==> src/rtl/axi_rr_arb.sv <==
// Packet-granular round-robin arbiter: NM valid/ready sources share one
// forward-registered downstream channel; the source index rides along as s_id.
module axi_rr_arb #(
    parameter int NM = 4,
    parameter int DW = 64,
    parameter int IW = $clog2(NM)
) (
    input  logic             clk,
    input  logic             rst,
    input  logic [NM*DW-1:0] m_data,
    input  logic [NM-1:0]    m_valid,
    input  logic [NM-1:0]    m_last,
    output logic [NM-1:0]    m_ready,
    output logic [DW-1:0]    s_data,
    output logic             s_valid,
    output logic             s_last,
    output logic [IW-1:0]    s_id,
    input  logic             s_ready
);

    typedef enum logic {
        IDLE,
        LOCK
    } state_e;

    state_e        state_q, state_d;
    logic [IW-1:0] gnt_q, gnt_d;
    logic [IW-1:0] ptr_q, ptr_d;
    logic          s_valid_q, s_valid_d;
    logic [DW-1:0] s_data_q, s_data_d;
    logic          s_last_q, s_last_d;
    logic [IW-1:0] s_id_q, s_id_d;

    logic          win_found;
    logic [IW-1:0] winner;
    logic [IW-1:0] sel;
    logic [IW-1:0] sel_inc;
    logic          sel_valid;
    logic          slot_free;
    logic          accept;
    logic [DW-1:0] sel_data;

    // Rotating priority search starting at ptr; the wrap is done by subtraction
    // so non-power-of-2 NM works without a modulo.
    always_comb begin
        int unsigned idx;
        winner    = '0;
        win_found = 1'b0;
        for (int unsigned k = 0; k < NM; k++) begin
            idx = 32'(ptr_q) + k;
            if (idx >= NM) idx = idx - NM;
            if (!win_found && m_valid[IW'(idx)]) begin
                win_found = 1'b1;
                winner    = IW'(idx);
            end
        end
    end

    always_comb begin
        sel       = (state_q == LOCK) ? gnt_q : winner;
        sel_valid = (state_q == LOCK) ? 1'b1 : win_found;
        sel_inc   = (32'(sel) == NM - 1) ? '0 : sel + 1'b1;
        slot_free = ~s_valid_q | s_ready;

        m_ready = '0;
        if (!rst && sel_valid) m_ready[sel] = slot_free;
        accept = m_valid[sel] & m_ready[sel];

        sel_data = '0;
        for (int unsigned k = 0; k < NM; k++) begin
            if (IW'(k) == sel) sel_data = m_data[k*DW +: DW];
        end
    end

    always_comb begin
        state_d   = state_q;
        gnt_d     = gnt_q;
        ptr_d     = ptr_q;
        s_valid_d = s_valid_q;
        s_data_d  = s_data_q;
        s_last_d  = s_last_q;
        s_id_d    = s_id_q;

        if (accept) begin
            s_valid_d = 1'b1;
            s_data_d  = sel_data;
            s_last_d  = m_last[sel];
            s_id_d    = sel;
            if (m_last[sel]) begin
                state_d = IDLE;
                ptr_d   = sel_inc;
            end else begin
                state_d = LOCK;
                gnt_d   = sel;
            end
        end else if (s_ready) begin
            s_valid_d = 1'b0;
        end
    end

    always_ff @(posedge clk) begin
        if (rst) begin
            state_q   <= IDLE;
            gnt_q     <= '0;
            ptr_q     <= '0;
            s_valid_q <= 1'b0;
            s_data_q  <= '0;
            s_last_q  <= 1'b0;
            s_id_q    <= '0;
        end else begin
            state_q   <= state_d;
            gnt_q     <= gnt_d;
            ptr_q     <= ptr_d;
            s_valid_q <= s_valid_d;
            s_data_q  <= s_data_d;
            s_last_q  <= s_last_d;
            s_id_q    <= s_id_d;
        end
    end

    assign s_valid = s_valid_q;
    assign s_data  = s_data_q;
    assign s_last  = s_last_q;
    assign s_id    = s_id_q;

endmodule

==> config.mk <==
export PLATFORM = ihp-sg13g2
export DESIGN_NAME = axi_rr_arb
export DESIGN_NICKNAME = d
export VERILOG_FILES = /design/src/rtl/axi_rr_arb.sv
export SDC_FILE = /design/constraint.sdc
export NUM_CORES = 1
export LEC_CHECK = 0
export BUFFER_PORTS_ARGS = -buffer_cell sg13g2_buf_2
export CAP_MARGIN = 5
export CORE_MARGIN = 18
export CORE_UTILIZATION = 47
export CTS_CLUSTER_SIZE = 6
export DETAILED_ROUTE_END_ITERATION = 16
export MAX_ROUTING_LAYER = Metal4
export PLACE_DENSITY = 0.82
export SLEW_MARGIN = 10
export SYNTH_ARGS = -nofsm -noshare
export SYNTH_HDL_FRONTEND = slang
export SYNTH_SLANG_ARGS = --single-unit
==> constraint.sdc <==
create_clock -name clk -period 1.8 [get_ports clk]
set_input_delay 0.36 -clock clk [delete_from_list [all_inputs] [get_ports clk]]
set_output_delay 0.36 -clock clk [all_outputs]
set_load 0.005 [all_outputs]
Yosys cells after proc, flatten, opt, wreduce, memory -nomap -nowiden
Cells that the tools add are included.
- bits of input ports: 267
- register bits after elaboration: 73
- output and inout port bits: 72
- logic and storage cells: 86
- bitwise operators: 5
- equality and inequality tests: 4
- multiplexer cells: 39
- magnitude comparators: 10
- reductions and logical operators: 13
- add/subtract/negate cells: 8
- operators by type and width (operator ; count):
    $mux 64 ; 4
    $mux 2 ; 10
    $mux 1 ; 16
    $lt 2x3->1 const B ; 5
    $bmux 1 s2 ; 7
    $ge 3x3->1 const B ; 3
    $sub 2x1->2 const B ; 4
    $add 2x2->3 const B ; 2
    $logic_and 1x1->1 ; 5
    $and 4x4->4 ; 1
    $eq 2x2->1 const A ; 2
    $logic_not 1->1 ; 4
    $mux 4 ; 1
    $reduce_and 2->1 ; 2
    $add 2x1->3 const B ; 1
    $ge 2x3->1 const B ; 1
    $add 2x1->2 const B ; 1
    $demux 1 s2 ; 1
    $eq 1x2->1 const A ; 1
    $eq 2x2->1 const B ; 1
    $ge 2x1->1 const B ; 1
    $logic_not 2->1 ; 1
    $not 1->1 ; 2
    $reduce_bool 2->1 ; 1
    2 further kinds ; 2

Longest topological paths before layout
Gate-level depths: netlist (run 1).
- depth after elaboration: 25
- depth in mapped cells: 11
- gate-level depth less buffers: 7

Worst setup path before layout (run 1)
No wires, ideal clock.
- kind: in2out
- start: input port m_valid[2]
- end: output port m_ready[0]
- arrival time: 1292 ps
- buffers on the path: 4
- path slack: 148 ps
- data required time: 1440 ps
- stages: 10
- path through: buf_4 and2_1 a22oi_1 o21ai_1 nor2_1 buf_4 buf_8 buf_2 inv_1 nor3_1
- longest elaborated chain between the ends: 19
- elaborated cells on any way between the ends: 32
- classes of those cells: 2 x order compare; 21 x mux; 1 x bitwise; 8 x reduce/logical
- RTL lines (item ; line ; RTL):
    from (decl) ; 11 ; input logic [NM-1:0] m_valid,
    $bmux 1 s2 ; 52 ; if (!win_found && m_valid[IW'(idx)]) begin
    $mux 1 (implied by the code) ; 52 ;
    $mux 1 ; 52 ;
    $logic_not 1->1 ; 52 ;
    $logic_and 1x1->1 ; 52 ;
    $mux 1 ; 52 ;
    $logic_not 1->1 ; 52 ;
    $logic_and 1x1->1 ; 52 ;
    [3 not listed] ; n/a ;
    $mux 2 ; 52 ;
    $mux 2 ; 60 ; sel = (state_q == LOCK) ? gnt_q : winner;
    $lt 2x3->1 (implied by the code) or $ge 2x1->1 (tied branches) ; 66 ; if (!rst && sel_valid) m_ready[sel] = slot_free;
    $logic_and 1x1->1 (implied by the code) ; 66 ;
    $mux 1 (implied by the code) ; 66 ;
    $demux 1 s2 ; 66 ;
    $and 4x4->4 (no line) ; n/a ;
    $mux 4 (*) ; 66 ;
    to (decl) ; 13 ; output logic [NM-1:0] m_ready,
Every way passes the cells marked *; elsewhere a longest branch is shown, timed or not. The select of a mux whose other input is x is not followed.

Final worst setup path (run 1)
- start: register ptr_q[1]
- end: register s_data_q[39], in the netlist s_data[39]
- longest elaborated chain between the ends: 24
- elaborated cells on any way between the ends: 60
- classes of those cells: 7 x add/sub; 6 x order compare; 3 x eq/ne; 33 x mux; 2 x bitwise; 9 x reduce/logical
- RTL lines (item ; line ; RTL):
    from (decl) ; 28 ; logic [IW-1:0] ptr_q, ptr_d;
    from (signal assigned) ; 113 ; ptr_q <= ptr_d;
    parallel branches: the longest is 24 deep, another holds $add 2x1->3 ; n/a ;
    to (signal assigned) ; 115 ; s_data_q <= s_data_d;
    to (decl) ; 30 ; logic [DW-1:0] s_data_q, s_data_d;
Several ways; the timed one is not identified. The select of a mux whose other input is x is not followed.
A chain may end at the register's enable or synchronous reset.

==> impl_metrics.tcl, run 1 <==
set metrics [dict create \
    outcome "complete, but fails checks" \
    violations "max-fanout violations" \
    drt_wl_total_um 28300 \
    grt_pass1_wl_um 41100 \
    setup.worst_path.start_class "register" \
    syn_area_per_cell_um2 19.9 \
    cts_buffers 17 \
    cp.arrival_ns 1.87 \
    insertion_delay_ns 0.30 \
    nNetsFinal 1217 \
    r2r-end "s_data[39]" \
    detailedPlace.worstSlack_ns -0.0978 \
    place_inst 922 \
    post-synth-top-area-cell "dfrbpq_1" \
    ys_seq_area_share_pct 38.2 \
    slew_viol_final 0 \
    hold_slack_ns 0.246 \
    ff2ff_path_depth 10 \
    synthTopCellsByCount "dfrbpq_1, a21oi_1, o21ai_1" \
    fin_worst_skew_ns 0.0109 \
    die_y_um 177 \
    drt-initial-drc-count 297 \
    worst_setup_path_end_kind "register" \
    die_area_um2 31400 \
    hold_buffers 0 \
    postRouteAntennaNets 0 \
    taps 0 \
    htreeDepth 4 \
    antenna_found_initial 0 \
    clkSinkCount 73 \
    finalCriticalPeriod_ns 1.70 \
    dr.pass1.iters 4 \
    hold_viol 0 \
    totalPowerFinal_mw 9.45 \
    switchingPower_mw 2.52 \
    synth-seq-cells 73 \
    fin_setup_tns_ns 0 \
    start_util_pct 47.6 \
    cap_viol_max_count 0 \
    port_buffers 338 \
    coreArea_um2 19700 \
    worstPathRequired_ns 1.97 \
    grt_usage_pct 16.1 \
    tightest_slew_ns 0.230 \
    place_area_um2 13300 \
    avgViaCountPerCell 5.51 \
    seq_power_share_pct 31.7 \
    final_cell_area_um2 14200 \
    layout.cells.non_filler 955 \
    fill_cells 902 \
    final_util_pct 72.3 \
    wl_metal2_um 15600 \
    maxSlewHeadroom_pct 90.8 \
    diodes 0 \
    drive_gt1_share_pct 42.8 \
    synth_ff_type "dfrbpq_1" \
    cts.clk_slew.worst_paths_ns 0.03 \
    synthToLayoutAreaGrowth_pct 51.9 \
    route.detailed.drc 0 \
    ys_top_cells_by_area "dfrbpq_1, mux4_1, a21oi_1" \
    min_to "s_valid" \
    yosysUniqueCellTypes 27 \
    mappedNetlistArea_um2 9360 \
    p_leak_nw 459 \
    ir_drop_uv 7450 \
    fin_crit_sh_pct 94.5 \
    gp_congestion 0.775 \
    synth_cells 470 \
    worstHoldPathCells 2 \
    ff2ff_setup_slack_ns 0.1 \
    yosysWarnings 1 \
    p_int_mw 6.93 \
    wl_metal3_um 12100 \
    wl_per_cell_um 29.7 \
    grt_max_degree 17 \
    drv_fanout 1 \
    power.density_nw_per_um2 665 \
    max_freq_mhz 588 \
    path_max_fanout 8 \
    rr_startpoint "ptr_q[1]" \
    vias 5258 \
    hp-start "rst" \
    fp.dieW_um 177 \
    yosysMostFrequentCell "dfrbpq_1" \
    tritoncts "done" \
    ios 339 \
    finalSetupViolations 0 \
    clockPowerShare_pct 20.0 \
    cts_root_buf "buf_8" \
    grt_pass1_vias 5536 \
    dpl.hpwl_um 24100 \
    clk_path_buf_depth 2 \
    gr-total-overflow 0 \
    setup_ws_ns 0.0998 \
    p_sw_share_pct 26.7 \
    hold_path.class "in2reg" \
    power_frac_comb_pct 48.3 \
    synth_top_area_share_pct 38.2 \
    critPathKind "reg2reg" \
    placementRows 37 \
    wl_metal4_um 602 \
]
placed cells by master, fill, tap and decap left out, types with 3 or more instances in the layout:
cell type | synthesis | final
a21o_1 | 6 | 5
a21oi_1 | 71 | 71
a21oi_2 | 3 | 3
buf_1 | 15 | 70
buf_16 | 0 | 16
buf_2 | 18 | 353
buf_4 | 16 | 4
buf_8 | 11 | 23
dfrbpq_1 | 73 | 71
inv_1 | 8 | 14
mux2_1 | 4 | 4
mux4_1 | 66 | 66
nand2_1 | 6 | 5
nand2b_1 | 3 | 3
nand3_1 | 69 | 69
nor2_1 | 8 | 7
nor2b_1 | 5 | 5
nor3_1 | 6 | 5
o21ai_1 | 71 | 71
tiehi | 1 | 73
critical path: stages, from the launching register on:
cell and delay [ns]:
dfrbpq_2 0.22, nor2b_2 0.14, a22oi_1 0.09, o21ai_1 0.18, o21ai_1 0.16, a21oi_2 0.17, buf_8 0.13, buf_2 0.09
buf_1 0.18, o21ai_1 0.13, a21oi_1 0.08
repair_timing:
item / 4_1_cts / 5_1_grt
setup buffers: 0 / 9
hold endpoints to repair: 0 / 0
resized for setup: 2 / 8
endpoints found under the setup margin: 2 / 46
pin swaps: 0 / 2
power by group through the flow:
stage	logic (mW)	clock network, mW	registers, mW
global placement	4.38	0	3.00
CTS	4.48	1.91	3.00
finish	4.56	1.89	3.00
detailed placement	4.44	0	3.01
floorplan	3.13	0	2.97
global route	4.84	1.98	3.04
routing by layer:
layer / track usage [%] / share of wire (%) / up-vias
Metal1: - / - / 2826
Metal2: 30.0 / 55 / 2310
Metal3: 17.8 / 43 / 122
Metal4: 0.0579 / 2.1 / 0
Metal5: - / 0 / -
flip-flops by register name, summed over array words and instances (netlist names):
name,flops
gnt_q,2
ptr_q,2
s_data,64
s_id,2
s_last,1
s_valid,1
state_q,1
final cells by class:
type	instances	area, um^2	area share, %
multi-input combinational	328	4980	35.1
timing repair buffer	449	4290	30.2
sequential	73	3580	25.2
clock buffer	17	749	5.27
tie	73	530	3.73
inverter	8	45.4	0.319
clock inverter	7	38.1	0.268
logic make-up after synthesis:
kind of cell | Yosys count | synth area share (%)
buffers and inverters | 68 | 8.63
AOI/OAI and AO/OA | 153 | 15.3
DFF | 73 | 38.2
and+or+nand+nor | 104 | 9.97
muxes | 70 | 27.6
other | 1 | 0.0775
xor gates and xnor gates | 1 | 0.155
how the worst max path moves through the flow:
| stage | slack, ns | end | start |
|---|---|---|---|
| after floorplan | 0.15 | m_ready[0] | m_valid[2] |
| after global placement | 0.02 | s_data[41] | m_valid[2] |
| after detailed placement | -0.1 | s_data[39] | m_valid[0] |
| after CTS | 0.02 | m_ready[0] | ptr_q[1] |
| after global routing | -0.009 | s_data[0] | ptr_q[1] |
| final | 0.1 | s_data[39] | ptr_q[1] |
No activity file was read; power rests on OpenSTA's default activity.
==> run 2: changes to the inputs <==
CORE_ASPECT_RATIO = 1.4   (was unset)
==> impl_metrics.tcl, run 2 (synthesis gave the netlist of run 1 again) <==
set metrics [dict create \
    outcome "complete, but fails checks" \
    violations "max-fanout violations" \
    fill_cells 875 \
    tightest_slew_ns 0.210 \
    hold_path.class "in2reg" \
    grt_max_degree 17 \
    slew_viol_final 0 \
    setup.worst_path.start_class "register" \
    insertion_delay_ns 0.29 \
    dr.pass1.iters 4 \
    fp.dieW_um 155 \
    cts.clk_slew.worst_paths_ns 0.03 \
    fin_setup_tns_ns 0 \
    rsz0062_at_grt "true" \
    finalSetupViolations 0 \
    cap_viol_max_count 0 \
    clkSinkCount 73 \
    hold_viol 0 \
    finalCriticalPeriod_ns 1.74 \
    final_common_cell "buf_2" \
    maxSlewHeadroom_pct 91.6 \
    clk_path_buf_depth 2 \
    drt-initial-drc-count 380 \
    cts_buffers 17 \
    drv_fanout 1 \
    fin_crit_sh_pct 96.6 \
    gp_congestion 0.780 \
    max_freq_mhz 575 \
    setup_ws_ns 0.0618 \
    critPathKind "reg2out" \
    place_inst 921 \
    taps 0 \
    grt_usage_pct 17.0 \
    synthToLayoutAreaGrowth_pct 51.7 \
    grt_pass1_wl_um 43100 \
    worstPathRequired_ns 1.44 \
    ir_drop_uv 10500 \
    diodes 0 \
    final_cell_mix "buf_2, tiehi, dfrbpq_1" \
    coreArea_um2 19300 \
    grt_pass1_vias 5645 \
    final_util_pct 73.7 \
    nNetsFinal 1210 \
    route.detailed.drc 0 \
    placementRows 43 \
    wl_per_cell_um 31.3 \
    vias 5462 \
    port_buffers 338 \
    largest_reg_flops 64 \
    ios 339 \
    drive_gt1_share_pct 44.0 \
    die_area_um2 31500 \
    fin_worst_skew_ns 0.00476 \
    hold_slack_ns 0.264 \
    path_max_fanout 8 \
    cts_root_buf "buf_8" \
    cp.arrival_ns 1.38 \
    htreeDepth 4 \
    tritoncts "done" \
    die_y_um 203 \
    avgViaCountPerCell 5.76 \
    postRouteAntennaNets 0 \
    power.density_nw_per_um2 667 \
    dpl.hpwl_um 25400 \
    antenna_found_initial 0 \
    layout.cells.non_filler 948 \
    p_leak_nw 430 \
    worst_setup_path_end_kind "output port" \
    drt_wl_total_um 29600 \
    start_util_pct 48.6 \
    gr-total-overflow 0 \
    detailedPlace.worstSlack_ns -0.00619 \
]
## run 2: what timing repair did
| action | in CTS | in global routing |
|---|---|---|
| hold buffers | 0 | 0 |
| setup buffers | 0 | 3 |
| gates resized for setup | 1 | 8 |
| endpoints found under the setup margin | 1 | 3 |
| pin swaps | 0 | 4 |
## run 2: metrics by stage
step / total power [mW] / instance area, um^2
2_1_floorplan: 6.10 / 9880
3_3_place_gp: 7.43 / 13400
3_5_place_dp: 7.51 / 13400
4_1_cts: 9.45 / 14100
5_1_grt: 9.87 / 14200
6_report: 9.47 / 14200
## run 2: worst max-delay path: stages (launching register included)
cell      delay [ns]
dfrbpq_2        0.23
nor2b_2         0.14
a22oi_1         0.09
o21ai_1         0.19
o21ai_1         0.19
buf_2           0.13
nor2_2          0.05
buf_2           0.08
## run 2: layout make-up
class | count | area (um^2) | share of cell area (%)
multi-input combinational | 328 | 5000 | 35.2
timing repair buffer | 442 | 4260 | 30.0
sequential | 73 | 3580 | 25.2
clock buffer | 17 | 749 | 5.28
tie | 73 | 530 | 3.73
inverter | 8 | 43.5 | 0.307
clock inverter | 7 | 38.1 | 0.268
## run 2: path summary, 6_finish.rpt
kind	startpoint	endpoint	slack, ns	depth (start not counted)
hold reg to reg	s_data[49]	s_data[49]	0.30	2
setup / recovery	ptr_q[1]	m_ready[2]	0.06	7
setup reg to reg	ptr_q[1]	s_data[2]	0.10	10
hold / removal	rst	s_last	0.26	2
## run 2: per-layer routing
metal / track usage, % / wire length (um) / vias to the layer above / part of all wire (%)
Metal5: - / 0 / - / 0
Metal4: 0.0851 / 913 / 0 / 3.1
Metal3: 17.6 / 11900 / 165 / 40
Metal2: 33.3 / 16800 / 2489 / 57
Metal1: - / - / 2808 / -
## run 2: where the power goes
group / total, mW / switching [mW] / internal [mW]
Combinational: 4.57 / 1.82 / 2.75
Clock: 1.90 / 0.558 / 1.34
Sequential: 3.00 / 0.167 / 2.83
==> run 3: changes to the inputs <==
RECOVER_POWER = 50   (was unset)
==> impl_metrics.tcl, run 3 (synthesis gave the netlist of run 1 again) <==
set metrics [dict create \
    outcome "complete, but fails checks" \
    violations "max-fanout violations" \
    ff2ff_path_depth 10 \
    critPathKind "reg2out" \
    p_leak_nw 428 \
    final_cell_mix "buf_2, buf_1, tiehi" \
    hold_buffers 0 \
    nNetsFinal 1210 \
    drt-initial-drc-count 387 \
    final_common_cell "buf_2" \
    avgViaCountPerCell 5.76 \
    synthToLayoutAreaGrowth_pct 50.3 \
    grt_pass1_wl_um 43100 \
    drv_fanout 1 \
    tritoncts "done" \
    wl_metal4_um 890 \
    clkSinkCount 73 \
    hold_path.class "in2reg" \
    dr.pass1.iters 5 \
    worstHoldPathCells 2 \
    cts_buffers 17 \
    grt_usage_pct 17.0 \
    cp.arrival_ns 1.39 \
    drt_wl_total_um 29500 \
    port_buffers 338 \
    rsz0062_at_grt "true" \
    ir_drop_uv 10500 \
    place_area_um2 13400 \
    largest_reg_flops 64 \
    place_inst 921 \
    maxSlewHeadroom_pct 91.1 \
    clk_path_buf_depth 2 \
    finalSetupViolations 0 \
    die_area_um2 31500 \
    finalCriticalPeriod_ns 1.75 \
    path_max_fanout 8 \
    tightest_slew_ns 0.223 \
    dpl.hpwl_um 25400 \
    grt_pass1_vias 5645 \
    grt_max_degree 17 \
    cts_root_buf "buf_8" \
    totalPowerFinal_mw 9.37 \
    worstPathRequired_ns 1.44 \
    layout.cells.non_filler 948 \
    route.detailed.drc 0 \
    insertion_delay_ns 0.29 \
    gp_congestion 0.780 \
    coreArea_um2 19300 \
    taps 0 \
    postRouteAntennaNets 0 \
    antenna_found_initial 0 \
    placementRows 43 \
    cap_viol_max_count 0 \
    fin_worst_skew_ns 0.00462 \
    hold_viol 0 \
    gr-total-overflow 0 \
    start_util_pct 48.6 \
    fp.dieW_um 155 \
    die_y_um 203 \
    wl_per_cell_um 31.1 \
    diodes 0 \
    ios 339 \
    max_freq_mhz 572 \
    slew_viol_final 0 \
    wl_metal3_um 11800 \
    fin_crit_sh_pct 97.2 \
    routed.top_layer "Metal4" \
    final_cell_area_um2 14100 \
    htreeDepth 4 \
    setup.worst_path.start_class "register" \
    cts.clk_slew.worst_paths_ns 0.03 \
    power.density_nw_per_um2 666 \
    worst_setup_path_end_kind "output port" \
    wl_metal2_um 16800 \
    vias 5462 \
    drive_gt1_share_pct 36.7 \
]
run 3: cell count changes in the layout (fill, tap and decap cells not counted):
| cell | previous run | this run |
|---|---|---|
| buf_1 | 56 | 124 |
| buf_2 | 360 | 292 |
| nor3_1 | 4 | 5 |
| nor3_2 | 2 | 1 |
run 3: timing repair:
action / in CTS / in global routing
setup endpoints to repair: 1 / 3
endpoints found under the hold margin: 0 / 0
setup buffers: 0 / 3
pin swaps: 0 / 4
gates resized for setup: 1 / 8
run 3: path summary, 6_finish.rpt:
check	startpoint	endpoint	slack, ns
hold reg to reg	s_data[49]	s_data[49]	0.29
setup / recovery	ptr_q[1]	m_ready[2]	0.05
hold / removal	rst	s_last	0.26
setup reg to reg	ptr_q[1]	s_data[2]	0.09
run 3: through the flow:
step	hold slack, ns	worst slack, ns	TNS, ns	util, %
2_1_floorplan	0.285	0.148	0	-
3_3_place_gp	0.287	0.0286	0	69.3
3_5_place_dp	0.291	-0.00619	-0.00619	69.3
4_1_cts	0.258	0.0373	0	73.4
5_1_grt	0.258	-0.0360	-0.131	73.0
6_report	0.264	0.0506	0	73.0
run 3: report_power, final:
group	total, mW	internal (mW)	switching [mW]
logic	4.49	2.67	1.81
registers	2.99	2.83	0.161
clock network	1.89	1.34	0.553
total	9.37	6.84	2.53
run 3: worst max-delay path: stages, from the launching register on:
cell      delay [ns]
dfrbpq_2        0.23
nor2b_2         0.14
a22oi_1         0.09
o21ai_1         0.20
o21ai_1         0.19
buf_2           0.13
nor2_2          0.05
buf_2           0.08
run 3: final cells by class:
cell class,count,area (um^2)
Sequential cell,73,3580
Tie cell,73,530
Fill cell,913,5200
Inverter,8,43.5
Clock inverter,7,38.1
Timing Repair Buffer,442,4130
Multi-Input combinational cell,328,5000
Clock buffer,17,749
run 3: layer usage:
| layer | up-vias | global-route usage [%] |
|---|---|---|
| Metal4 | 0 | 0.0851 |
| Metal2 | 2493 | 33.3 |
| Metal3 | 158 | 17.6 |
| Metal5 | - | - |
| Metal1 | 2811 | - |
